## src/rtl/nanojeff_mem.sv

```systemverilog
// nanojeff_mem: memory-side responder for the NanoJeff core.
// Holds the core in reset while a boot image streams in over a
// valid/ready byte interface, then serves instruction fetches and data
// loads/stores from a register array, with one memory-mapped LED bit.
//
// state  | meaning
// -------+---------------------------------------------------------
// S_LOAD | core held in reset; boot bytes written at ptr
// S_RUN  | core running; core writes update memory or the LED bit
module nanojeff_mem #(
  parameter int                 ADDR_W   = 8,
  parameter int                 BOOT_LEN = 256,
  parameter logic [ADDR_W-1:0]  LED_ADDR = 8'hFF
) (
  input  logic              clk,
  input  logic              reset,
  input  logic [ADDR_W-1:0] iaddr,
  output logic [7:0]        inst,
  input  logic [ADDR_W-1:0] daddr,
  output logic [7:0]        data,
  input  logic [7:0]        wdata,
  input  logic              wen,
  input  logic              boot_valid,
  input  logic [7:0]        boot_byte,
  output logic              boot_ready,
  output logic              cpu_run,
  output logic              led
);

  localparam int              DEPTH   = 2 ** ADDR_W;
  localparam logic [ADDR_W:0] LP_LAST = (ADDR_W + 1)'(BOOT_LEN - 1);

  typedef enum logic {
    S_LOAD = 1'b0,
    S_RUN  = 1'b1
  } state_t;

  state_t            r_state;
  state_t            w_state_nxt;
  logic [ADDR_W:0]   r_ptr;
  logic              r_cpu_run;
  logic              r_led;
  logic [7:0]        r_mem [DEPTH];

  logic              w_accept;
  logic              w_last;
  logic              w_core_wr;
  logic              w_led_hit;

  assign boot_ready = (r_state == S_LOAD) && reset;
  assign w_accept   = boot_valid && boot_ready;
  assign w_last     = w_accept && (r_ptr == LP_LAST);
  assign w_led_hit  = (daddr == LED_ADDR);
  // Core writes only count in RUN and never on a reset edge.
  assign w_core_wr  = (r_state == S_RUN) && wen && reset;

  // State register with synchronous active-low reset.
  always_ff @(posedge clk) begin
    if (!reset) begin
      r_state <= S_LOAD;
    end else begin
      r_state <= w_state_nxt;
    end
  end

  // Next-state logic: LOAD exits on the edge that takes the last boot byte.
  always_comb begin
    w_state_nxt = r_state;
    case (r_state)
      S_LOAD:  if (w_last) w_state_nxt = S_RUN;
      S_RUN:   w_state_nxt = S_RUN;
      default: w_state_nxt = S_LOAD;
    endcase
  end

  // Boot pointer and core-run flag; cpu_run rises together with RUN.
  always_ff @(posedge clk) begin
    if (!reset) begin
      r_ptr     <= '0;
      r_cpu_run <= 1'b0;
    end else if (w_accept) begin
      r_ptr <= r_ptr + 1'b1;
      if (w_last) r_cpu_run <= 1'b1;
    end
  end

  // LED register, written by the core in RUN at LED_ADDR.
  always_ff @(posedge clk) begin
    if (!reset) begin
      r_led <= 1'b0;
    end else if (w_core_wr && w_led_hit) begin
      r_led <= wdata[0];
    end
  end

  // Memory array: boot bytes in LOAD, core stores in RUN; never cleared.
  always_ff @(posedge clk) begin
    if (w_accept) begin
      r_mem[r_ptr[ADDR_W-1:0]] <= boot_byte;
    end else if (w_core_wr && !w_led_hit) begin
      r_mem[daddr] <= wdata;
    end
  end

  // Asynchronous read ports; the data port sees the LED at LED_ADDR.
  always_comb begin
    inst = r_mem[iaddr];
    data = r_mem[daddr];
    if (w_led_hit) data = {7'b0, r_led};
  end

  assign cpu_run = r_cpu_run;
  assign led     = r_led;

endmodule

```

## config.mk

```make
export PLATFORM = asap7
export DESIGN_NAME = nanojeff_mem
export DESIGN_NICKNAME = d
export VERILOG_FILES = /design/src/rtl/nanojeff_mem.sv
export SDC_FILE = /design/constraint.sdc
export NUM_CORES = 2
export LEC_CHECK = 0
export BUFFER_PORTS_ARGS = -buffer_cell BUFx4_ASAP7_75t_R
export CAP_MARGIN = 15
export CORE_MARGIN = 0.75
export CORE_UTILIZATION = 30
export CORNER = TC
export CTS_CLUSTER_SIZE = 12
export DETAILED_ROUTE_END_ITERATION = 10
export GPL_TIMING_DRIVEN = 0
export SYNTH_ARGS = -nofsm -noshare
export SYNTH_HDL_FRONTEND = slang
export SYNTH_SLANG_ARGS = --single-unit
```

## constraint.sdc

```tcl
# times in ps, capacitances in fF
create_clock -name clk -period 380 [get_ports clk]
set_clock_uncertainty 20 [all_clocks]
set_input_delay 19 -clock clk [delete_from_list [all_inputs] [get_ports clk]]
set_output_delay 19 -clock clk [all_outputs]
set_load 1 [all_outputs]
```

==> out/results.tsv <==
metric	value	unit
Hold WS	19.0	ps
CTS tree	built	
Cell Chain, Critical Path	BUFx6f > BUFx2 > BUFx2 > BUFx2 > BUFx3 > AO21x1 > AO21x1 > OA33x2 > OR3x1 > AO32x2 > BUFx6f	
Slew @ Worst Pin	275	ps
FP Rows	289	
cell taking the most area after synthesis	DFFHQNx1	
endpoints failing hold	0	
total grt overflow	0	
Sink Count	2060	
vias in the first global route	146000	
vias per cell	11.9	
die height	79.7	um
final setup vio count	2064	
GR Util M2	0.369	
initial drt markers	11200	
crit path launch type	input pin	
syn_nets	15400	
Top FF cell, synth	DFFHQNx1	
slowest CP cell	BUFx2	
critical path data required time	341	ps
Crit path max-delay family	buffers and inverters	
Max clock buf depth	4	
I/O pin total	55	
PD cells	8120	mW/mm^2
first-pass GRT wire length	162000	um
Syn Area/Cell	0.119	um^2
Worst-path clk slew	14	ps
R2R cell count	15	
status	finished, violations left	
reg2reg end	r_mem[210][1]	
M2 WL	30000	um
die width	79.7	um
most numerous cell in the Yosys netlist	NAND2x1	
Clk Tree Root Cell	BUFx16f	
grt M4 use	0.225	
drt wl/cell	7.99	um
Critical Path Fanout Max	10	
M4 wire length	28600	um
Core Region	0.00610	mm^2
die area	0.00635	mm^2
DR vias	208000	
Peak Freq	1580	MHz
RSZ-0062 raised after global routing	yes	
Critical Path AT	595	ps
synth cell count leaders	NAND2x1, OA21x2, DFFHQNx1	
Post-DRT Antenna Nets	0	
PortBufs	46	
HP Start	wdata[5]	
sequential-to-total area share from yosys stat	0.328	
post-DP HPWL	97200	um
synthesis-stage register bit count	2060	
Worst slew margin	0.142	
Synth area leaders	DFFHQNx1, NAND2x1, OA21x2	
GR peak layer	M2	
Initial Util	0.301	
Syn Std Cell Area	0.00183	mm^2
max_cap viols	0	
GRT Util Overall	0.246	
antenna fix cells	0	
M3 Use GR	0.353	
DRC Markers	0	
failing checks	negative setup slack	
Hold Path Class	input pin to flop	
Clock Latency Late Sink	145	ps
Worst Hold Path EP	r_mem[150][5]	
pre-CTS setup slack	-306	ps
crit path buf inv count	6	
Area growth, synth to finish	15.6	%
H-tree depth	4	
max-slew violations	0	
Leakage	2550	nW
crit end category	output pin	
reg2reg setup slack	-108	ps
Total Wirelength	139000	um
1st-pass router iterations	9	
Peak supply drop	6520	uV
hold path depth	7	
routability cong.	1.02	
CP dominant cell by count	BUFx2	
Max stage delay on crit path	77	ps
NumNets Final	16400	
critical path class	input pin to output pin	
largest net degree at the start of global routing	17	
CTS Buf Count	194	
Post-Synthesis Cells	15400	
area share of the largest cell type after synthesis	0.328	
share of cells above drive strength 1	0.492	
Final WS setup	-254	ps
M3 wire len	45100	um
period utilization	1.67	
post-synth cell types	44	
FFs w/ async S/R, synth	0	
RR Startpoint	r_state	
Synth Warn #	1	
Final min period	634	ps
==> worst min-delay path: cells and delay by family <==
kind / cells / cell delay, ps
buffers and inverters: 4 / 99
AOI/OAI and AO/OA: 2 / 67
and+or+nand+nor: 1 / 14
==> placed cells by master (no fill, tap or decap), types with 179 or more instances in the layout <==
cell,instances
AND2x2,595
OR3x1,493
BUFx6f,699
OA21x2,2374
DFFHQNx1,1995
OR2x2,244
BUFx12f,268
BUFx24,179
BUFx2,817
NAND2x1,3218
BUFx3,558
NAND2x2,323
AO21x1,1019
OA211x2,1500
INVx1,1079
==> layout make-up <==
type | count | area, um^2
inverter | 1098 | 48.3
clock buffer | 200 | 84.2
fill | 28100 | 3980
tap | 1014 | 29.6
sequential | 2060 | 602
timing repair buffer | 946 | 120
buffer | 1548 | 179
clock inverter | 11 | 4.74
multi-input combinational | 10600 | 1050
==> per-stage QoR <==
stage          power [mW]  cells  TNS [ps]  utilization  instance area, um^2
2_1_floorplan        7.99  15400         0            -                 1830
3_3_place_gp         9.06  16400   -360589        0.306                 1870
3_5_place_dp         9.06  16400   -362993        0.306                 1870
4_1_cts              16.7  17300   -167774        0.342                 2090
5_1_grt              17.0  17400   -145441        0.348                 2120
6_report             17.2  17400   -143200        0.348                 2120
==> layer usage <==
metal	share of wire	up-vias
M7	0.037	-
M6	0.076	2609
M5	0.14	6489
M4	0.21	14800
M3	0.32	30800
M2	0.22	99400
M1	-	53600
==> flip-flops by register name, indices dropped and copies added (netlist names) <==
register,flops
r_state,1
r_mem,2048
r_ptr,9
led,1
cpu_run,1
==> power by group <==
| part | switching [mW] | internal [mW] |
|---|---|---|
| clock network | 2.77 | 5.06 |
| registers | 0.0390 | 6.49 |
| logic | 2.05 | 0.793 |
==> how the worst max path moves through the flow <==
stage,start,to,slack (ps),cells past startpoint
finish,daddr[0],data[6],-254,11
global route,r_mem[45][0],inst[0],-206,9
CTS,r_mem[44][0],inst[0],-224,9
detailed placement,daddr[2],data[7],-306,11
global placement,daddr[2],data[7],-307,11
floorplan,r_state,r_mem[17][6],0.01,12
==> kinds of logic (layout without fill, tap and decap cells) <==
group | after synthesis | count (layout) | share of synthesized area
xor gates and xnor gates | 2 | 2 | 0.000175
and+or+nand+nor | 5280 | 5280 | 0.253
AOI/OAI and AO/OA | 5282 | 5282 | 0.306
DFF | 2060 | 2060 | 0.328
buffers and inverters | 2728 | 3803 | 0.112
==> repair_timing <==
item / 4_1_cts / 5_1_grt
hold buffers: 89 / 0
setup buffers: 501 / 144
cloned: 146 / 25
hold endpoints to repair: 789 / 0
resized for setup: 1223 / 485
pin swaps: 127 / 70
setup endpoints to repair: 2064 / 2064
No activity file was read; power rests on OpenSTA's default activity.
